--- config.mk ---
export PLATFORM = ihp-sg13g2
export DESIGN_NAME = logic_calc_unit
export DESIGN_NICKNAME = d
export VERILOG_FILES = /design/src/rtl/logic_calc_unit.sv
export SDC_FILE = /design/constraint.sdc
export NUM_CORES = 1
export LEC_CHECK = 0
export BUFFER_PORTS_ARGS = -buffer_cell sg13g2_buf_4
export CAP_MARGIN = 10
export CORE_MARGIN = 20
export CORE_UTILIZATION = 50
export DETAILED_ROUTE_END_ITERATION = 16
export PLACE_DENSITY = 0.72
export SLEW_MARGIN = 20
export SYNTH_ARGS = -nofsm -noshare
export SYNTH_HDL_FRONTEND = slang
export SYNTH_SLANG_ARGS = --single-unit
--- constraint.sdc ---
create_clock -name clk -period 3.7 [get_ports clk]
set_clock_uncertainty 0.05 [all_clocks]
set_input_delay 0.37 -clock clk [delete_from_list [all_inputs] [get_ports clk]]
set_output_delay 0.37 -clock clk [all_outputs]
set_load 0.005 [all_outputs]
--- src/rtl/logic_calc_unit.sv ---
// logic_calc_unit
//   Registered WIDTH-bit bitwise logic unit with an internal accumulator and
//   zero/parity flags. There is one result register, with valid/ready
//   handshakes on the input and output sides.
//
//   Ports
//     clk        rising-edge clock
//     rst        asynchronous reset, active-high
//     in_valid   operand/opcode presented by the source
//     in_ready   unit can accept this cycle (combinational, independent of in_valid)
//     a, b       WIDTH-bit operands
//     op         3-bit opcode
//                  000 AND   001 OR    010 NOT A    011 NOT B
//                  100 XOR   101 XNOR  110 ACC_OR   111 ACC_LOAD
//     out_valid  result register holds an unconsumed result
//     out_ready  sink accepts the result this cycle
//     result     registered result
//     zero       registered result == 0
//     parity     registered XOR-reduction of result
//     acc        current accumulator value
//
//   The first four opcodes match the legacy 1-bit calculator's encoding.
module logic_calc_unit #(
   parameter int unsigned      WIDTH     = 8,
   parameter logic [WIDTH-1:0] ACC_RESET = '0
) (
   input  logic             clk,
   input  logic             rst,
   input  logic             in_valid,
   output logic             in_ready,
   input  logic [WIDTH-1:0] a,
   input  logic [WIDTH-1:0] b,
   input  logic [2:0]       op,
   output logic             out_valid,
   input  logic             out_ready,
   output logic [WIDTH-1:0] result,
   output logic             zero,
   output logic             parity,
   output logic [WIDTH-1:0] acc
);

   logic             out_valid_q, out_valid_d;
   logic [WIDTH-1:0] result_q, result_d;
   logic             zero_q, zero_d;
   logic             parity_q, parity_d;
   logic [WIDTH-1:0] acc_q, acc_d;

   logic             accept;
   logic [WIDTH-1:0] calc_res;

   // A full register can still take a new operand when the sink drains it in
   // the same cycle, which gives one result per cycle with no bubble.
   assign in_ready = !out_valid_q || out_ready;
   assign accept   = in_valid && in_ready;

   always_comb begin
      calc_res = '0;
      unique case (op)
         3'b000: calc_res = a & b;
         3'b001: calc_res = a | b;
         3'b010: calc_res = ~a;
         3'b011: calc_res = ~b;
         3'b100: calc_res = a ^ b;
         3'b101: calc_res = ~(a ^ b);
         3'b110: calc_res = acc_q | a;
         3'b111: calc_res = a;
      endcase
   end

   always_comb begin
      out_valid_d = out_valid_q;
      result_d    = result_q;
      zero_d      = zero_q;
      parity_d    = parity_q;
      acc_d       = acc_q;
      if (accept) begin
         out_valid_d = 1'b1;
         result_d    = calc_res;
         zero_d      = (calc_res == '0);
         parity_d    = ^calc_res;
         // For both accumulator opcodes the new accumulator equals the result.
         if (op[2:1] == 2'b11) begin
            acc_d = calc_res;
         end
      end else if (out_ready) begin
         out_valid_d = 1'b0;
      end
   end

   always_ff @(posedge clk or posedge rst) begin
      if (rst) begin
         out_valid_q <= 1'b0;
         result_q    <= '0;
         zero_q      <= 1'b1;
         parity_q    <= 1'b0;
         acc_q       <= ACC_RESET;
      end else begin
         out_valid_q <= out_valid_d;
         result_q    <= result_d;
         zero_q      <= zero_d;
         parity_q    <= parity_d;
         acc_q       <= acc_d;
      end
   end

   assign out_valid = out_valid_q;
   assign result    = result_q;
   assign zero      = zero_q;
   assign parity    = parity_q;
   assign acc       = acc_q;

endmodule

Word-level counts from Yosys, hierarchy flattened
Index checks and enable logic that the tools add are counted.
{"block": "classes", "n_eq_ne": 8, "mux": 3, "bitwise_logic": 7, "reduce_logical": 8}
{"op": "8-bit one-hot mux with 8 select lines", "count": 1}
{"op": "8-bit NOT", "count": 3}
{"op": "8-bit bitwise OR", "count": 2}
{"op": "3-bit equality test, second input constant", "count": 4}
{"op": "8-bit bitwise AND", "count": 1}
{"op": "8-bit zero test", "count": 1}
{"op": "8-bit parity", "count": 1}
{"op": "8-bit XOR", "count": 1}
{"op": "3-bit by 2-bit equality test with 1-bit output, second input constant", "count": 2}
{"op": "3-bit by 1-bit equality test with 1-bit output, second input constant", "count": 1}
{"op": "3-bit zero test", "count": 1}
{"op": "2-bit equality test, second input constant", "count": 1}
{"op": "1-bit two-way mux", "count": 2}
{"op": "2-bit AND reduction", "count": 1}
{"op": "2-bit nonzero test", "count": 1}
{"op": "1-bit logical AND", "count": 1}
{"op": "1-bit zero test", "count": 1}
{"op": "1-bit logical OR", "count": 1}
{"block": "word_totals", "ff_bits": 19, "input_bits": 23, "output_inout_bits": 20, "word_cells": 31}

Logic depth before layout (Yosys ltp)
Gate-level depths: netlist of the first run.
{"block": "logic_depth", "ltp_word": 4, "mapped_depth": 10, "depth_no_buf": 8}

Least setup slack after synthesis of the first run
No wires, ideal clock.
{"block": "synth_path", "kind": "in2reg", "from": "input op[2]", "to": "register parity_q (netlist: parity)", "setup_ns": 0.127, "arrival_time_ns": 1.285, "required_ns": 3.523, "slack_ns": 2.238, "stages": 10, "path_buffers": 2, "cell_sequence": "buf_8 -> and2_1 -> buf_4 -> o21ai_1 -> and4_1 -> o21ai_1 -> xnor2_1 -> xnor2_1 -> xnor2_1 -> o21ai_1"}
{"block": "synth_between", "elab_chain_cells": 3, "word_cells_on_any_way": 10, "cone_classes": "7 x eq/ne; 1 x mux; 2 x reduce/logical"}
{"element": "start, declared", "line": "33", "rtl": "input logic [2:0] op,"}
{"element": "3-bit equality test, or another cell as far along", "line": "58", "rtl": "unique case (op)"}
{"element": "8-bit one-hot mux with 8 select lines *", "line": "58"}
{"element": "8-bit parity *", "line": "80", "rtl": "parity_d = ^calc_res;"}
{"element": "end signal, assigned", "line": "101", "rtl": "parity_q <= parity_d;"}
{"element": "end, declared", "line": "45", "rtl": "logic parity_q, parity_d;"}
Every way passes the cells marked *; elsewhere a longest branch is shown, timed or not.
A chain may end at the register's enable or synchronous reset.

Final worst setup path of the first run
{"block": "layout_path", "from": "input op[0]", "to": "register parity_q (netlist: parity)"}
The elaborated chain is that of the path after synthesis.

==> results of run 1 <==
[registers in the layout (all words and copies together), names as in the netlist]
name,count
out_valid,1
parity,1
result,8
zero,1
acc,8
[logic make-up after synthesis]
kind of cell / Yosys count / synth area share, %
flops: 19 / 32.2
compound gates: 52 / 17.1
mux: 16 / 10.3
xor+xnor: 15 / 7.53
buf+inv: 15 / 9.35
simple gates: 72 / 23.5
[power by group through the flow]
stage / sequential, mW / combinational, mW / clock [mW]
6_report: 0.358 / 0.196 / 0.0963
2_1_floorplan: 0.355 / 0.107 / 0
3_5_place_dp: 0.361 / 0.197 / 0
4_1_cts: 0.359 / 0.199 / 0.0994
3_3_place_gp: 0.360 / 0.192 / 0
5_1_grt: 0.362 / 0.215 / 0.108
[worst max-delay path, cell delays in order]
cell and delay, ps:
buf_4 80, buf_1 120, buf_1 170, buf_1 170, mux2_2 210, a22oi_1 90, a22oi_1 90, o21ai_1 140
xnor2_1 170, xnor2_1 120, xnor2_1 110, o21ai_1 80
[final timing paths]
kind / start / to / slack, ps / cells past startpoint
max: op[0] / parity / 1790 / 12
min: parity / parity / 260 / 2
max reg2reg: acc[2] / parity / 2350 / 8
min reg2reg: parity / parity / 260 / 2
max in group asynchronous: rst / parity / 2750 / 4
min in group asynchronous: rst / acc[2] / 420 / 2
[routing by layer]
layer / track usage [%] / up-vias / share of wire, %
Metal2: 17.9 / 663 / 57
Metal4: 0.140 / 0 / 1.9
Metal5: 0 / - / 0
Metal1: - / 794 / -
Metal3: 9.09 / 27 / 41
[cell usage in the layout (no fill, tap or decap), types with 7 or more instances in the layout]
cell,n
buf_4,47
buf_1,17
o21ai_1,30
nand2b_1,11
a21oi_1,14
nor2_1,7
xnor2_1,12
nand2_1,13
dfrbpq_1,19
nand3_1,11
mux2_1,12
nor2b_1,10
[through the flow]
| stage | setup slack (ps) | util [%] | hold WS, ps | instance area, µm² |
|---|---|---|---|---|
| after floorplan | 2240 | - | 220 | 2890 |
| after global placement | 1720 | 62.0 | 233 | 3380 |
| after detailed placement | 1630 | 62.0 | 242 | 3380 |
| after CTS | 1820 | 63.4 | 263 | 3450 |
| after global routing | 1610 | 63.4 | 278 | 3450 |
| final | 1790 | 63.4 | 264 | 3450 |
[cell type report]
class	count	area share [%]
clock buffers	5	2.10
inverters	4	0.630
flip-flops and latches	19	26.9
multi-input cells	155	48.9
clock inverters	1	0.158
repair buffers	59	21.2
==> run summary, run 1 <==
status: finished clean
filler instances: 289
Slew HR: 88.9%
max-fanout violation count: 0
Max-cap violations: 0
post-cts sizing count: 0
routability congestion estimate: 0.537
#FFs+latches synth: 19
port bufs: 42
FF/Latch Area: 931 µm²
multi-input logic area: 1690 µm²
Root Driver: buf_4
total power: 651 µW
DRC Markers: 0
H-tree depth: 2
largest area contributor in the netlist: dfrbpq_1
clk slew on worst S/H paths: 40 ps
unrepaired setup endpoints after global routing: false
ANT cells: 0
power per cell area: 188 nW/µm²
FMAX: 0.523 GHz
Finish-stage setup viols: 0
most common cell in the netlist: o21ai_1
post-synth cell types: 27
Synth area leaders: dfrbpq_1, o21ai_1, mux2_1
fraction of layout cells with a size suffix above 1: 21.8%
# Post-CTS Setup Buffers: 0
Commonest cells post-synth: o21ai_1, dfrbpq_1, a21oi_1
fin cells: 243
worst vdd ir: 0.00204 V
final WL: 6070 µm
synthesized area: 2890 µm²
Final Hold Viols: 0
cts hold-fix bufs: 0
io pins: 43
largest net degree at the start of global routing: 9
sw frac: 22.6%
Mapped Cells: 189
Clock Latency Late Sink: 190 ps
die area: 13,500 µm²
Starting Density: 53.1%
max-slew violation count: 0
Tot GR Track Use: 6.48%
kind of critical path: input pin to register
first-pass GRT wire length: 10,000 µm
Die Wd: 116 µm
Logic pwr share: 30.2%
min Tclk post-route: 1910 ps
share of the synthesized area in the top cell type: 32.2%
Via density: 6.11
Net Switching: 147 µW
Initial DRC Count: 122
Tightest Pin Transition: 277 ps
Clock Path Buffers: 2
Metal3 wire len: 2510 µm
worst endpoint required time: 3710 ps
Final Cycle Share: 51.7%
CTS tree: built
Routed Antenna Nets: 0
CP arrival: 1920 ps
Pleak: 148 nW
internal power: 504 µW
n_taps: 0
Layout Nets: 267
Synth Warn #: 1
core area: 5450 µm²
share of power burned in registers: 55.0%
Clock power frac: 14.8%
Die H: 116 µm
row count: 19
Sinks on Clock Net: 19
Routed Metal4 length: 118 µm
drt pass-1 iters: 4
DR vias: 1,484
sequential share of the synthesized area: 32.2%
wl on Metal2: 3440 µm
Mapped Nets: 212
startpoint types: input pin
top_reg_cell synth: dfrbpq_1
number of global-route vias before repair: 1,526
DR WL/cell: 25.0 µm
CTS buffer count: 5
setup TNS: 0 ps
Syn-to-layout area delta: 19.4%
gr ovfl total: 0
Hold Crit Class: register to register
DP Wirelength: 4870 µm
syn_area_per_cell: 15.3 µm²
Crit. End Element: register
Crit Path Max Fanout: 7
# placed instances: 237
initial antenna violation count: 0
(Power assumes the default switching activity.)
==> inputs of run 2 (changes only) <==
--- a/config.mk
+++ b/config.mk
@@ -10,7 +10,7 @@
 export CORE_MARGIN = 20
 export CORE_UTILIZATION = 50
 export DETAILED_ROUTE_END_ITERATION = 16
-export PLACE_DENSITY = 0.72
+export PLACE_DENSITY = 0.75
 export SLEW_MARGIN = 20
 export SYNTH_ARGS = -nofsm -noshare
 export SYNTH_HDL_FRONTEND = slang
==> constraint.sdc (replaced) <==
create_clock -name clk -period 1.61 [get_ports clk]
set_clock_uncertainty 0.05 [all_clocks]
set_input_delay 0.161 -clock clk [delete_from_list [all_inputs] [get_ports clk]]
set_output_delay 0.161 -clock clk [all_outputs]
set_load 0.005 [all_outputs]
==> run summary, run 2 (synthesized netlist as in run 1, its figures left out) <==
ANT cells: 0
sw frac: 22.4%
CTS tree: built
Die H: 116 µm
internal power: 1.17 mW
Root Driver: buf_4
cts hold-fix bufs: 0
Initial DRC Count: 99
n_taps: 0
first-pass GRT wire length: 10,300 µm
worst endpoint required time: 1620 ps
Die Wd: 116 µm
routability congestion estimate: 0.533
min Tclk post-route: 1340 ps
Logic pwr share: 30.5%
die area: 13,500 µm²
wl on Metal2: 3450 µm
worst vdd ir: 0.00426 V
DRC Markers: 0
Syn-to-layout area delta: 22.8%
DR vias: 1,559
Clock Path Buffers: 2
Final Hold Viols: 0
gr ovfl total: 0
unrepaired setup endpoints after global routing: false
Final Cycle Share: 83.1%
Routed Metal4 length: 116 µm
port bufs: 42
H-tree depth: 2
share of power burned in registers: 54.8%
DR WL/cell: 23.8 µm
core area: 5450 µm²
# Post-CTS Setup Buffers: 0
final WL: 6060 µm
initial antenna violation count: 0
setup TNS: 0 ps
Finish-stage setup viols: 0
row count: 19
CTS buffer count: 5
Max-cap violations: 0
Crit Path Max Fanout: 8
FMAX: 0.747 GHz
Tot GR Track Use: 6.56%
Sinks on Clock Net: 19
largest net degree at the start of global routing: 9
Clock power frac: 14.7%
io pins: 43
WHS: 88.5 ps
Starting Density: 53.1%
Slew HR: 91.2%
Crit. End Element: register
clk slew on worst S/H paths: 40 ps
Tightest Pin Transition: 220 ps
post-cts sizing count: 0
Layout Nets: 279
commonest non-fill, non-tap cell in the layout: buf_4
Pleak: 144 nW
fraction of layout cells with a size suffix above 1: 22.0%
max-slew violation count: 0
most frequent cells in the layout: buf_4, o21ai_1, buf_1, dfrbpq_1, a21oi_1
status: finished clean
Clock Latency Late Sink: 190 ps
final worst slack: 272 ps
uppermost routed layer: Metal5
Routed Antenna Nets: 0
Metal3 wire len: 2480 µm
Via density: 6.11
startpoint types: input pin
CP arrival: 1350 ps
Net Switching: 338 µW
power per cell area: 424 nW/µm²
worst slack, placed: 73.1 ps
drt pass-1 iters: 4
max-fanout violation count: 0
Hold Crit Class: input pin to register
DP Wirelength: 5050 µm
kind of critical path: input pin to register
number of global-route vias before repair: 1,567
Finished Core Util: 65.2%
## run 2: cell count changes in the layout (fill, tap and decap cells not counted)
| cell | before | now |
|---|---|---|
| buf_1 | 17 | 26 |
| buf_2 | 0 | 2 |
| buf_4 | 47 | 48 |
## run 2: layout make-up
class | instances | area (µm²)
fill | 281 | 1890
timing repair buffer | 71 | 831
inverter | 4 | 21.8
clock buffer | 5 | 72.6
sequential | 19 | 931
clock inverter | 1 | 5.44
multi-input combinational | 155 | 1690
## run 2: power groups by stage
| stage | combinational (mW) | clock [mW] | sequential (mW) |
|---|---|---|---|
| 6_report | 0.459 | 0.222 | 0.824 |
| 5_1_grt | 0.505 | 0.239 | 0.834 |
| 4_1_cts | 0.467 | 0.224 | 0.826 |
| 3_5_place_dp | 0.464 | 0 | 0.833 |
| 3_3_place_gp | 0.451 | 0 | 0.830 |
| 2_1_floorplan | 0.245 | 0 | 0.815 |
## run 2: metrics by stage
step                total power, mW  std cells  area [µm²]
floorplan                      1.06        189        2890
global placement               1.28        249        3470
detailed placement             1.30        249        3470
CTS                            1.52        255        3550
global route                   1.58        255        3550
finish                         1.50        255        3550
## run 2: per-layer routing
metal | track usage [%] | vias up
Metal1 | - | 815
Metal2 | 18.2 | 710
Metal3 | 9.19 | 32
Metal4 | 0 | 2
Metal5 | 0 | -
## run 2: worst max-delay path, cell delays in order
cell and delay, ps:
buf_4 90, buf_4 110, buf_1 140, nand2b_1 80, o21ai_1 50, a21oi_1 80, o21ai_1 190, xnor2_1 140
xnor2_1 120, xnor2_1 90, o21ai_1 80
## run 2: final timing paths
kind	start	cells past startpoint	endpoint	slack [ps]
max	op[0]	11	parity	270
min	in_valid	2	out_valid	90
max reg2reg	acc[4]	8	parity	350
min reg2reg	parity	2	parity	250
max in group asynchronous	rst	3	result[0]	1000
min in group asynchronous	rst	2	acc[2]	220
==> inputs of run 3 (changes only) <==
==> constraint.sdc (replaced) <==
create_clock -name clk -period 1.2 [get_ports clk]
set_clock_uncertainty 0.05 [all_clocks]
set_input_delay 0.12 -clock clk [delete_from_list [all_inputs] [get_ports clk]]
set_output_delay 0.12 -clock clk [all_outputs]
set_load 0.005 [all_outputs]
==> run summary, run 3 (synthesized netlist as in run 1, its figures left out) <==
routability congestion estimate: 0.530
n_taps: 0
die area: 13,500 µm²
Max-cap violations: 0
Finish-stage setup viols: 1
startpoint types: register
row count: 19
unrepaired setup endpoints after global routing: true
sw frac: 23.1%
worst vdd ir: 0.00481 V
Logic pwr share: 32.7%
Layout Nets: 286
kind of critical path: register to register
share of power burned in registers: 52.7%
Routed Metal4 length: 181 µm
largest net degree at the start of global routing: 9
Clock Latency Late Sink: 190 ps
grt Metal3 use: 8.85%
grt peak-use layer: Metal2
Crit. End Element: register
power per cell area: 563 nW/µm²
Sinks on Clock Net: 19
min Tclk post-route: 1230 ps
Tightest Pin Transition: 235 ps
routing usage on Metal2: 19.1%
gr ovfl total: 0
setup TNS: -33.9 ps
final worst slack: -33.9 ps
Initial DRC Count: 67
number of global-route vias before repair: 1,563
Pleak: 141 nW
reg2reg start: acc[2]
Crit Path Max Fanout: 2
Clock Path Buffers: 2
violated checks: setup timing
io pins: 43
capturing point of the worst reg2reg path: parity
Hold Path Sink: out_valid
Via density: 6.13
Reg2Reg Setup Slack: -30 ps
status: finished, violations left
fin cells: 262
CP arrival: 1250 ps
Net Switching: 478 µW
commonest non-fill, non-tap cell in the layout: buf_4
max-slew violation count: 0
ANT cells: 0
Metal3 wire len: 2540 µm
final WL: 6380 µm
hold path cells: 2
worst endpoint required time: 1210 ps
Final Hold Viols: 0
most frequent cells in the layout: buf_4, buf_1, o21ai_1, dfrbpq_1
drt pass-1 iters: 4
CTS buffer count: 5
internal power: 1.59 mW
H-tree depth: 2
DR vias: 1,606
FMAX: 0.810 GHz
cts hold-fix bufs: 0
WHS: 55.3 ps
clk slew on worst S/H paths: 40 ps
Starting Density: 53.1%
Syn-to-layout area delta: 27.4%
DR WL/cell: 24.4 µm
Routed Antenna Nets: 0
Clock power frac: 14.6%
Root Driver: buf_4
initial antenna violation count: 0
Final Cycle Share: 103%
Slew HR: 90.6%
core area: 5450 µm²
max-fanout violation count: 0
GR Layer Usage Metal4: 0%
CTS tree: built
DRC Markers: 0
# placed instances: 256
Die Wd: 116 µm
DP Wirelength: 5280 µm
port bufs: 42
Hold Crit Class: input pin to register
first-pass GRT wire length: 10,300 µm
Hold Crit Start: in_valid
Die H: 116 µm
wl on Metal2: 3660 µm
Tot GR Track Use: 6.64%
Reg2Reg Depth: 8
fraction of layout cells with a size suffix above 1: 23.7%
[run 3: cell type report]
| type | instances | area (µm²) |
|---|---|---|
| flip-flops and latches | 19 | 931 |
| clock inverters | 1 | 5.44 |
| inverters | 4 | 21.8 |
| repair buffers | 78 | 931 |
| multi-input cells | 155 | 1720 |
| clock buffers | 5 | 72.6 |
| fillers | 264 | 1760 |
[run 3: power groups by stage]
stage | registers, mW | clock network (mW) | logic (mW)
final | 1.09 | 0.302 | 0.678
after floorplan | 1.09 | 0 | 0.330
after CTS | 1.09 | 0.303 | 0.679
after global placement | 1.10 | 0 | 0.655
after global routing | 1.10 | 0.329 | 0.735
after detailed placement | 1.10 | 0 | 0.671
[run 3: per-layer routing]
| layer | part of all wire [%] | vias to the layer above |
|---|---|---|
| Metal1 | - | 835 |
| Metal2 | 57 | 719 |
| Metal3 | 40 | 52 |
| Metal4 | 2.8 | 0 |
| Metal5 | 0 | - |
[run 3: timing repair]
action,4_1_cts,5_1_grt
gates resized for setup,1,2
setup buffers,0,1
setup endpoints to repair,2,2
pin swaps,0,4
cloned,0,0
[run 3: worst max-delay path by stage]
| stage | endpoint | from | slack [ps] |
|---|---|---|---|
| finish | parity | acc[2] | -30 |
| floorplan | parity | op[0] | -4 |
| global route | parity | acc[2] | -150 |
| CTS | parity | acc[1] | -30 |
| detailed placement | parity | op[0] | -200 |
| global placement | parity | op[0] | -160 |
[run 3: worst max-delay path: stages (launching register included)]
cell,delay (ps)
dfrbpq_1,190
nor2b_2,80
o21ai_1,90
and4_1,160
o21ai_1,100
xnor2_1,140
xnor2_1,120
xnor2_1,100
o21ai_1,80
[run 3: stage by stage]
step	instance area [µm²]	utilization, %	total power [mW]	worst slack (ps)
2_1_floorplan	2900	-	1.42	-3.81
3_3_place_gp	3580	65.7	1.75	-158
3_5_place_dp	3580	65.7	1.77	-196
5_1_grt	3680	67.6	2.17	-150
4_1_cts	3670	67.4	2.08	-25.1
6_report	3680	67.6	2.07	-33.9
